==> src/rtl/fp_decode_seq.sv <==
// Purpose: rebuilds the 13-bit two's complement value D = (-1)^S * F * 2^E from an {S,E,F} float triple.
// Latency: iterative shifter gives out_valid E+1 edges after accept; FPDEC_ONECYCLE_EN gives it on the accept edge.
// Backpressure: one triple in flight; in_ready is low until the D result is taken with out_valid && out_ready.
//
// Ports:
//   clk, rst             rising-edge clock, synchronous active-high reset
//   in_valid / in_ready  upstream handshake for the triple S (1b), E (3b), F (5b)
//   out_valid / out_ready downstream handshake for D (13b two's complement)
//   busy                 high while a triple is being shifted or waiting for downstream
// Compile-time option: define FPDEC_ONECYCLE_EN for a single-cycle barrel shift instead of the
// one-bit-per-cycle shifter. D values are identical in both builds.

module fp_decode_seq (
  input  logic        clk,
  input  logic        rst,
  input  logic        in_valid,
  output logic        in_ready,
  input  logic        S,
  input  logic [2:0]  E,
  input  logic [4:0]  F,
  output logic        out_valid,
  input  logic        out_ready,
  output logic [12:0] D,
  output logic        busy
);

  typedef enum logic [1:0] {
    ST_IDLE  = 2'd0,
    ST_SHIFT = 2'd1,
    ST_DONE  = 2'd2
  } state_t;

  state_t      state_q, state_d;
  logic        out_valid_q, out_valid_d;
  logic [12:0] d_q, d_d;
  logic        accept;

`ifdef FPDEC_ONECYCLE_EN
  logic [12:0] shifted;
`else
  logic        s_q, s_d;
  logic [2:0]  cnt_q, cnt_d;
  logic [12:0] mag_q, mag_d;
`endif

  assign accept    = in_valid && (state_q == ST_IDLE);
  assign in_ready  = (state_q == ST_IDLE);
  assign busy      = (state_q != ST_IDLE);
  assign out_valid = out_valid_q;
  assign D         = d_q;

  always_comb begin
    state_d     = state_q;
    out_valid_d = out_valid_q;
    d_d         = d_q;
`ifdef FPDEC_ONECYCLE_EN
    // Largest magnitude is 31<<7 = 0x0F80, so the 13-bit shift never overflows.
    shifted     = {8'b0, F} << E;
`else
    s_d         = s_q;
    cnt_d       = cnt_q;
    mag_d       = mag_q;
`endif

    case (state_q)
      ST_IDLE: begin
        if (accept) begin
`ifdef FPDEC_ONECYCLE_EN
          d_d         = S ? (~shifted + 13'd1) : shifted;
          out_valid_d = 1'b1;
          state_d     = ST_DONE;
`else
          s_d     = S;
          cnt_d   = E;
          mag_d   = {8'b0, F};
          state_d = ST_SHIFT;
`endif
        end
      end

`ifndef FPDEC_ONECYCLE_EN
      ST_SHIFT: begin
        if (cnt_q != 3'd0) begin
          mag_d = {mag_q[11:0], 1'b0};
          cnt_d = cnt_q - 3'd1;
        end else begin
          // Negating zero wraps back to zero, so S=1,F=0 yields D=0.
          d_d         = s_q ? (~mag_q + 13'd1) : mag_q;
          out_valid_d = 1'b1;
          state_d     = ST_DONE;
        end
      end
`endif

      ST_DONE: begin
        if (out_ready) begin
          out_valid_d = 1'b0;
          state_d     = ST_IDLE;
        end
      end

      default: begin
        out_valid_d = 1'b0;
        state_d     = ST_IDLE;
      end
    endcase
  end

  always_ff @(posedge clk) begin
    if (rst) begin
      state_q     <= ST_IDLE;
      out_valid_q <= 1'b0;
      d_q         <= 13'd0;
`ifndef FPDEC_ONECYCLE_EN
      s_q         <= 1'b0;
      cnt_q       <= 3'd0;
      mag_q       <= 13'd0;
`endif
    end else begin
      state_q     <= state_d;
      out_valid_q <= out_valid_d;
      d_q         <= d_d;
`ifndef FPDEC_ONECYCLE_EN
      s_q         <= s_d;
      cnt_q       <= cnt_d;
      mag_q       <= mag_d;
`endif
    end
  end

endmodule

==> config.mk <==
export PLATFORM = ihp-sg13g2
export DESIGN_NAME = fp_decode_seq
export DESIGN_NICKNAME = d
export VERILOG_FILES = /design/src/rtl/fp_decode_seq.sv
export SDC_FILE = /design/constraint.sdc
export NUM_CORES = 1
export LEC_CHECK = 0
export ABC_AREA = 1
export ABC_CLOCK_PERIOD_IN_PS = 1520
export BUFFER_PORTS_ARGS = -buffer_cell sg13g2_buf_2
export CORE_MARGIN = 22
export CORE_UTILIZATION = 57
export CTS_BUF_LIST = sg13g2_buf_4 sg13g2_buf_8
export DETAILED_ROUTE_END_ITERATION = 10
export GPL_TIMING_DRIVEN = 1
export PLACE_DENSITY_LB_ADDON = 0.2
export SLEW_MARGIN = 20
export SYNTH_ARGS = -nofsm -noshare
export SYNTH_HDL_FRONTEND = slang
export SYNTH_SLANG_ARGS = --single-unit
==> constraint.sdc <==
create_clock -name clk -period 1.52 [get_ports clk]
set_input_delay 0.228 -clock clk [delete_from_list [all_inputs] [get_ports clk]]
set_output_delay 0.228 -clock clk [all_outputs]
set_load 0.02 [all_outputs]
Word level (Yosys, flattened, before mapping):

Index checks and enable logic that the tools add are counted.
Widths: inputs -> output; s select.

* register bits after elaboration: 33
* bits of input ports: 13
* output and inout bits: 16
* logic and storage cells: 41

* mux-type cells: 14
* equal/unequal tests: 6
* add/subtract/negate cells: 2
* reductions and logical operators: 10
* bitwise operators: 3

Operator list (number)
* $mux 13: 3
* $pmux 13 s2: 1
* $add 13x1->13 const B: 1
* $not 13->13: 1
* $reduce_and 3->1: 3
* $mux 2: 3
* $mux 3: 2
* $ne 2x2->1 const B: 3
* $pmux 2 s3: 1
* $pmux 3 s2: 1
* $reduce_and 2->1: 2
* $reduce_bool 2->1: 2
* $pmux 1 s3: 1
* $reduce_bool 3->1: 1
* $sub 3x1->3 const B: 1
* $eq 2x1->1 const B: 1
* $eq 2x2->1 const B: 1
* $logic_not 2->1: 1
* $mux 1: 2
* $ne 2x1->1 const B: 1
* $not 1->1: 2
* $logic_and 1x1->1: 1

Longest topological paths before layout:

Gate-level depths: netlist of run 1.

* depth after elaboration: 4
* depth in mapped cells: 9
* gate-level depth less buffers: 9

Worst setup path after synthesis of run 1:

No wires, ideal clock.

* path type: register to register
* start: register mag_q[0]
* end: register d_q[12], in the netlist D[12]
* path buffers: 0
* clock period less this slack: 1.122 ns
* data arrival time: 1.003 ns
* data required time: 1.402 ns
* setup time: 0.118 ns
* path slack: 0.398 ns
* stages on the path, launching flop included: 10
* path through: dfrbpq_1 -> nor2_2 -> nand4_1 -> nor4_2 -> nand4_1 -> nand2_2 -> nand2_2 -> nand2b_2 -> nor2b_2 -> nor2b_2

* word-level cells in the longest chain between the ends: 3

Ends and longest elaborated chain
* from (decl): RTL line 43 `logic [12:0] mag_q, mag_d;`
* from (signal assigned): RTL line 126 `mag_q <= mag_d;`
* $not 13->13: RTL line 88 `d_d = s_q ? (~mag_q + 13'd1) : mag_q;`
* $add 13x1->13: RTL line 88
* $mux 13: RTL line 88
* to (signal assigned): RTL line 113 `d_q <= 13'd0;`
* to (signal assigned): RTL line 122 `d_q <= d_d;`
* to (decl): RTL line 35 `logic [12:0] d_q, d_d;`

No other way between the ends.
A chain may end at the register's enable or synchronous reset.

Worst setup path in the final report of run 1:

Same ends and word-level chain as after synthesis.

==> impl_metrics.toml, run 1 <==
[clock_network]
clkSlewWorstSetupHoldPaths_ns = 0.04
cts_buffer_depth = 2
cts_buffers = 9
postCtsSetupBuffers = 0
clock_sinks = 33
cts_hold_buf = 0
cts_root_buffer = "buf_4"
htree_levels = 3
worstSkewPairLatency_ns = 0.22
tritoncts = "done"
post_cts_resized = 0

[synthesis]
yosysWarnings = 1
yosys-top-cells-area = "dfrbpq_1 54%, a21oi_1 12%, o21ai_1 9.3%, nor2_1 4.3%, xnor2_1 3.4%"
synth_common_cells = "40 x a21oi_1, 33 x dfrbpq_1, 31 x o21ai_1"
synth_most_common_cell = "a21oi_1"
synth.avg_cell_area_sq_um = 15.9
synthCells = 190
synth_top_area_share_pct = 53.7
ys_ff_latch = 33
ys.flop_type = "dfrbpq_1"
synth.cell_area_sq_um = 3010
synth.distinct_cells = 24
ys_seq_area_share_pct = 53.7
yosys.area.top_type = "dfrbpq_1"

[placed_design]
dp_hpwl_mm = 3.97
gp_congestion = 0.492
placed_area_sq_um = 3580
io_buffers = 28

[timing]
tightest_slew_ns = 0.192
grt_setup_unrepaired = "false"
period_share_pct = 86.0
drv_fanout = 0
fmax_ghz = 0.765
max_slew_margin_pct = 92.4
finalSetupTns_ns = 0
fin_worst_skew_ns = 0.00454
post-route-min-period_ns = 1.31
setup_viol_count_final = 0
hold_ws_ns = 0.173
slew_violations = 0
hold_violations = 0

[drt]
drtAntennaViolNets = 0
routed-wl-metal4_um = 31
routed-wl-metal3_mm = 2.13
vias = 1401
vias_per_cell = 5.06
drtPass1Iterations = 4
drt_wl_total_mm = 4.95
drc = 0
metal2Wirelength_mm = 2.79
drt-wirelength-per-cell_um = 17.9
first_iter_violations = 74

[power_and_ir_drop]
power_frac_clock_pct = 21.6
ir_worst_vdd_uv = 8100
p_int_mw = 1.62
comb_power_share_pct = 13.9
seq_power_share_pct = 64.5
swShare_pct = 20.9
total_leakage_power_nw = 109
power.density_nw_per_um2 = 546
p_switching_mw = 0.428

[floorplan]
ioPinCount = 29
fp.dieArea_sq_um = 13600
row_count = 19
tap_cells = 0
core_area_sq_um = 5210
start_util_pct = 57.9
fp.dieH_um = 117
die_w_um = 117

[grt]
grt_pass1_wl_mm = 8.50
grt_antenna_before_repair = 0
grt_pass1_vias = 1462
overflow = 0
grt_usage_pct = 5.63
grt_max_degree = 9

[setup_path]
crit_type = "flip-flop to flip-flop"
arrival_ns = 1.41
cp.required_ns = 1.62
path_max_fanout = 5
start_kind = "flip-flop"
end_kind = "flip-flop"

[run_status]
status = "finished clean"

[finish]
nNetsFinal = 285
design_area_sq_um = 3740
antennaDiodeCount = 0
syn_to_final_growth_pct = 24.3
drive_above_1_share_pct = 16.6

[worst_hold_path]
hold_class = "input pin to flip-flop"

[job]
max-cap-violations = 0
## power by group through the flow
stage	Clock, mW	Sequential (mW)	Combinational [mW]
2_1_floorplan	0	1.33	0.195
3_3_place_gp	0	1.33	0.280
3_5_place_dp	0	1.33	0.284
4_1_cts	0.452	1.32	0.285
5_1_grt	0.492	1.33	0.324
6_report	0.441	1.32	0.285
## worst paths after layout
check,slack (ns),start,depth (start not counted),to
worst max-delay path,0.21,mag_q[0]$_SDFFE_PP0P_,9,D[12]$_SDFFE_PP0P_
worst min-delay path,0.17,rst,2,out_valid$_SDFFE_PP0P_
worst max register to register,0.21,mag_q[0]$_SDFFE_PP0P_,9,D[12]$_SDFFE_PP0P_
worst min register to register,0.30,out_valid$_SDFFE_PP0P_,2,out_valid$_SDFFE_PP0P_
## cell usage in the layout, fill, tap and decap left out, drive strengths merged
| cell | instances |
|---|---|
| o21ai | 31 |
| dfrbpq | 33 |
| buf | 55 |
| nand3 | 5 |
| nand4 | 2 |
| nor4 | 1 |
| nand2b | 2 |
| inv | 25 |
| and2 | 1 |
| nor2 | 20 |
| nand2 | 12 |
| nand3b | 1 |
| xnor2 | 7 |
| xor2 | 3 |
| nor2b | 4 |
| a22oi | 2 |
| tiehi | 33 |
| a21oi | 40 |
## area by class of cell
| class | count | area, sq um |
|---|---|---|
| clock buffer | 9 | 131 |
| clock inverter | 7 | 38.1 |
| fill | 258 | 1460 |
| inverter | 18 | 99.8 |
| multi-input combinational | 131 | 1240 |
| sequential | 33 | 1620 |
| tie | 33 | 240 |
| timing repair buffer | 46 | 385 |
## per-stage QoR
step                power [mW]  worst slack, ns  std cells  util [%]
floorplan                 1.53            0.398        222         -
global placement          1.61            0.247        261      68.7
detailed placement        1.62            0.229        261      68.7
CTS                       2.06            0.208        277      71.9
global route              2.14           0.0427        277      71.9
finish                    2.05            0.213        277      71.9
## critical path, cell delays in order, from the launching register on
cell,delay [ns]
dfrbpq_1,0.23
nor2_2,0.11
nand4_1,0.18
nor4_2,0.19
nand4_1,0.15
nand2_2,0.08
nand3_1,0.09
nand2_1,0.06
nor2b_2,0.04
nor2b_2,0.04
## routing by layer
layer | track usage (%) | share of wire [%] | vias up
Metal1 | - | - | 806
Metal2 | 15.3 | 56 | 582
Metal3 | 8.15 | 43 | 13
Metal4 | 0 | 0.63 | 0
Metal5 | 0 | 0 | -
## state kept, by name, summed over array words and instances (netlist names)
register / flops
D: 13
cnt_q: 3
mag_q: 13
out_valid: 1
s_q: 1
state_q: 2
## kinds of logic after synthesis
group	count (synthesis)	share of synthesized area, %
simple gates	48	14.1
other cells	1	0.241
flops	33	53.7
compound gates	73	22.1
buf+inv	25	5.06
xor+xnor	10	4.82
Power figures use the tool's default switching activity.
==> run 2, diff against run 1 <==
--- a/config.mk
+++ b/config.mk
@@ -13,6 +13,7 @@
 export CTS_BUF_LIST = sg13g2_buf_4 sg13g2_buf_8
 export DETAILED_ROUTE_END_ITERATION = 10
 export GPL_TIMING_DRIVEN = 1
+export MAX_ROUTING_LAYER = Metal4
 export PLACE_DENSITY_LB_ADDON = 0.2
 export SLEW_MARGIN = 20
 export SYNTH_ARGS = -nofsm -noshare
==> impl_metrics.toml, run 2 (same netlist as run 1, synthesis figures left out) <==
[power_and_ir_drop]
power.density_nw_per_um2 = 546
ir_worst_vdd_uv = 8100
total_leakage_power_nw = 109

[clock_network]
htree_levels = 3
tritoncts = "done"
worstSkewPairLatency_ns = 0.22
postCtsSetupBuffers = 0
cts_hold_buf = 0
clock_sinks = 33
clkSlewWorstSetupHoldPaths_ns = 0.04
cts_root_buffer = "buf_4"
cts_buffers = 9
cts_buffer_depth = 2
post_cts_resized = 0

[drt]
drtAntennaViolNets = 0
drtPass1Iterations = 4
drc = 0
drt_wl_total_mm = 4.96
first_iter_violations = 71
drt-wirelength-per-cell_um = 17.9
vias = 1392
vias_per_cell = 5.03

[run_status]
status = "finished clean"

[grt]
overflow = 0
grt_pass1_vias = 1478
grt_pass1_wl_mm = 8.52
grt_max_degree = 9
grt_antenna_before_repair = 0
grt_usage_pct = 7.83

[setup_path]
arrival_ns = 1.41
end_kind = "flip-flop"
path_max_fanout = 5
cp.required_ns = 1.62
crit_type = "flip-flop to flip-flop"
worstRegToRegCells = 9
start_kind = "flip-flop"

[finish]
design_area_sq_um = 3740
final_cell_mix = "40 x a21oi_1, 33 x dfrbpq_1, 33 x tiehi"
drive_above_1_share_pct = 16.6
seq_area_sq_um = 1620
antennaDiodeCount = 0
multi_input_area_sq_um = 1240
nNetsFinal = 285
final_common_cell = "a21oi_1"
fillCellCount = 258
syn_to_final_growth_pct = 24.3

[placed_design]
gp_congestion = 0.607
dp_hpwl_mm = 3.97
io_buffers = 28
placed_area_sq_um = 3580

[floorplan]
start_util_pct = 57.9
fp.dieH_um = 117
ioPinCount = 29
fp.dieArea_sq_um = 13600
die_w_um = 117
core_area_sq_um = 5210
row_count = 19
tap_cells = 0

[timing]
max_slew_margin_pct = 92.4
slew_violations = 0
drv_fanout = 0
hold_violations = 0
fin_worst_skew_ns = 0.00464
setup_viol_count_final = 0
period_share_pct = 86.2
grt_setup_unrepaired = "false"
finalSetupTns_ns = 0
tightest_slew_ns = 0.192
post-route-min-period_ns = 1.31
fmax_ghz = 0.763

[worst_hold_path]
holdPathStages = 2
hold_class = "input pin to flip-flop"

[job]
max-cap-violations = 0
-- run 2: cell counts in the layout (fill, tap and decap cells not counted) --
Identical to the previous run, type by type.
-- run 2: worst max-delay path: stages (launching register included) --
cell and delay, ns:
dfrbpq_1 0.23, nor2_2 0.11, nand4_1 0.19, nor4_2 0.19, nand4_1 0.15, nand2_2 0.08
nand3_1 0.10, nand2_1 0.06, nor2b_2 0.04, nor2b_2 0.04
-- run 2: cell type report --
cell class              count  area share, %
clock inverters             7           1.02
clock buffers               9           3.49
tie cells                  33           6.40
inverters                  18           2.66
flip-flops and latches     33           43.2
multi-input cells         131           33.0
repair buffers             46           10.3
-- run 2: metal layers --
| layer | wire length [um] | vias to the layer above | global-route usage, % |
|---|---|---|---|
| Metal4 | 22 | 0 | 0 |
| Metal2 | 2820 | 579 | 15.1 |
| Metal3 | 2120 | 8 | 8.27 |
| Metal5 | 0 | - | - |
| Metal1 | - | 805 | - |
-- run 2: final timing paths --
path / from / endpoint / slack, ns
setup reg to reg: mag_q[0]$_SDFFE_PP0P_ / D[12]$_SDFFE_PP0P_ / 0.21
hold reg to reg: out_valid$_SDFFE_PP0P_ / out_valid$_SDFFE_PP0P_ / 0.30
hold / removal: rst / out_valid$_SDFFE_PP0P_ / 0.17
setup / recovery: mag_q[0]$_SDFFE_PP0P_ / D[12]$_SDFFE_PP0P_ / 0.21
-- run 2: per-stage QoR --
| stage | std cells | total power [mW] | util, % | worst slack (ns) | hold WS (ns) |
|---|---|---|---|---|---|
| after global placement | 261 | 1.61 | 68.7 | 0.247 | 0.288 |
| after global routing | 277 | 2.14 | 71.9 | 0.0425 | 0.163 |
| after floorplan | 222 | 1.53 | - | 0.398 | 0.281 |
| final | 277 | 2.05 | 71.9 | 0.209 | 0.167 |
| after detailed placement | 261 | 1.62 | 68.7 | 0.229 | 0.298 |
| after CTS | 277 | 2.06 | 71.9 | 0.208 | 0.165 |
-- run 2: power by group --
group / internal [mW] / switching (mW)
registers: 1.27 / 0.0460
clock network: 0.230 / 0.212
logic: 0.113 / 0.171
==> run 3, diff against run 2 <==
--- a/config.mk
+++ b/config.mk
@@ -15,7 +15,9 @@
 export GPL_TIMING_DRIVEN = 1
 export MAX_ROUTING_LAYER = Metal4
 export PLACE_DENSITY_LB_ADDON = 0.2
+export REMOVE_ABC_BUFFERS = 1
 export SLEW_MARGIN = 20
 export SYNTH_ARGS = -nofsm -noshare
 export SYNTH_HDL_FRONTEND = slang
 export SYNTH_SLANG_ARGS = --single-unit
+export TNS_END_PERCENT = 1
==> impl_metrics.toml, run 3 (same netlist as run 1, synthesis figures left out) <==
[run_status]
status = "finished clean"

[finish]
antennaDiodeCount = 0
final_common_cell = "a21oi_1"
drive_above_1_share_pct = 17.8
final_cell_mix = "40 x a21oi_1, 33 x dfrbpq_1, 33 x tiehi"
nNetsFinal = 283
multi_input_area_sq_um = 1240
syn_to_final_growth_pct = 24.5
fillCellCount = 258
seq_area_sq_um = 1620

[clock_network]
worstSkewPairLatency_ns = 0.22
cts_hold_buf = 0
clkSlewWorstSetupHoldPaths_ns = 0.04
cts_buffer_depth = 2
cts_buffers = 9
tritoncts = "done"
htree_levels = 3
post_cts_resized = 0
postCtsSetupBuffers = 0
clock_sinks = 33
cts_root_buffer = "buf_4"

[grt]
grt_pass1_vias = 1445
grt_usage_pct = 7.60
grt_antenna_before_repair = 0
grt_max_degree = 9
grt_pass1_wl_mm = 8.27
overflow = 0

[floorplan]
ioPinCount = 29
die_w_um = 117
row_count = 19
fp.dieH_um = 117
start_util_pct = 57.9
fp.dieArea_sq_um = 13600
core_area_sq_um = 5210
tap_cells = 0

[drt]
vias = 1400
metal2Wirelength_mm = 2.59
drt_wl_total_mm = 5.00
drc = 0
vias_per_cell = 5.09
drt-wirelength-per-cell_um = 18.2
routed-wl-metal3_mm = 2.30
drtAntennaViolNets = 0
first_iter_violations = 69
routed-wl-metal4_um = 110
drtPass1Iterations = 4

[job]
max-cap-violations = 0

[power_and_ir_drop]
power.density_nw_per_um2 = 544
total_leakage_power_nw = 108
ir_worst_vdd_uv = 7430
finalPower_mw = 2.04

[setup_path]
cp.required_ns = 1.62
path_max_fanout = 5
start_kind = "flip-flop"
arrival_ns = 1.44
end_kind = "flip-flop"
crit_type = "flip-flop to flip-flop"
r2r_setup_slack_ns = 0.19

[timing]
slew_violations = 0
grt_setup_unrepaired = "false"
finalSetupTns_ns = 0
fmax_ghz = 0.750
fin_ws_ns = 0.186
post-route-min-period_ns = 1.33
drv_fanout = 0
period_share_pct = 87.8
tightest_slew_ns = 0.218
fin_worst_skew_ns = 0.00288
setup_viol_count_final = 0
max_slew_margin_pct = 91.3
hold_violations = 0

[placed_design]
gp_congestion = 0.656
io_buffers = 28
dp_hpwl_mm = 3.84
pre_cts_slack_ns = 0.211

[worst_hold_path]
hold_class = "input pin to flip-flop"
==> run 3: critical path, stage by stage (launching register included) <==
cell	delay (ns)
dfrbpq_1	0.24
nor2_2	0.12
nand4_1	0.19
nor4_2	0.22
nand4_1	0.16
nand2_2	0.08
nand2_2	0.05
nand2b_2	0.03
nor2b_2	0.10
nor2b_2	0.03
==> run 3: final timing paths <==
kind | cells past startpoint | from | to
worst min-delay path | 2 | rst | mag_q[0]$_SDFFE_PP0P_
worst max register to register | 9 | mag_q[0]$_SDFFE_PP0P_ | D[12]$_SDFFE_PP0P_
worst min register to register | 2 | D[0]$_SDFFE_PP0P_ | D[0]$_SDFFE_PP0P_
worst max-delay path | 9 | mag_q[0]$_SDFFE_PP0P_ | D[12]$_SDFFE_PP0P_
==> run 3: power by group <==
group | switching (mW) | internal [mW] | total [mW]
combinational | 0.172 | 0.115 | 0.287
clock | 0.202 | 0.230 | 0.432
sequential | 0.0459 | 1.27 | 1.32
total | 0.419 | 1.62 | 2.04
==> run 3: metrics by stage <==
step | cells | util, % | hold WS [ns] | area [sq um]
finish | 275 | 72.0 | 0.174 | 3750
detailed placement | 259 | 68.8 | 0.287 | 3580
floorplan | 215 | - | 0.281 | 3190
CTS | 275 | 72.0 | 0.164 | 3750
global route | 275 | 72.0 | 0.165 | 3750
global placement | 259 | 68.8 | 0.284 | 3580
==> run 3: layer usage <==
| layer | track usage [%] | vias to the layer above | share of wire [%] |
|---|---|---|---|
| Metal5 | - | - | 0 |
| Metal4 | 0.0350 | 0 | 2.2 |
| Metal3 | 8.82 | 23 | 46 |
| Metal2 | 13.5 | 574 | 52 |
| Metal1 | - | 803 | - |
==> run 3: final cells by class <==
class,instances,area share (%)
Inverter,18,2.66
Clock buffer,9,3.48
Tie cell,33,6.39
Sequential cell,33,43.1
Multi-Input combinational cell,131,32.9
Timing Repair Buffer,44,10.4
Clock inverter,7,1.02
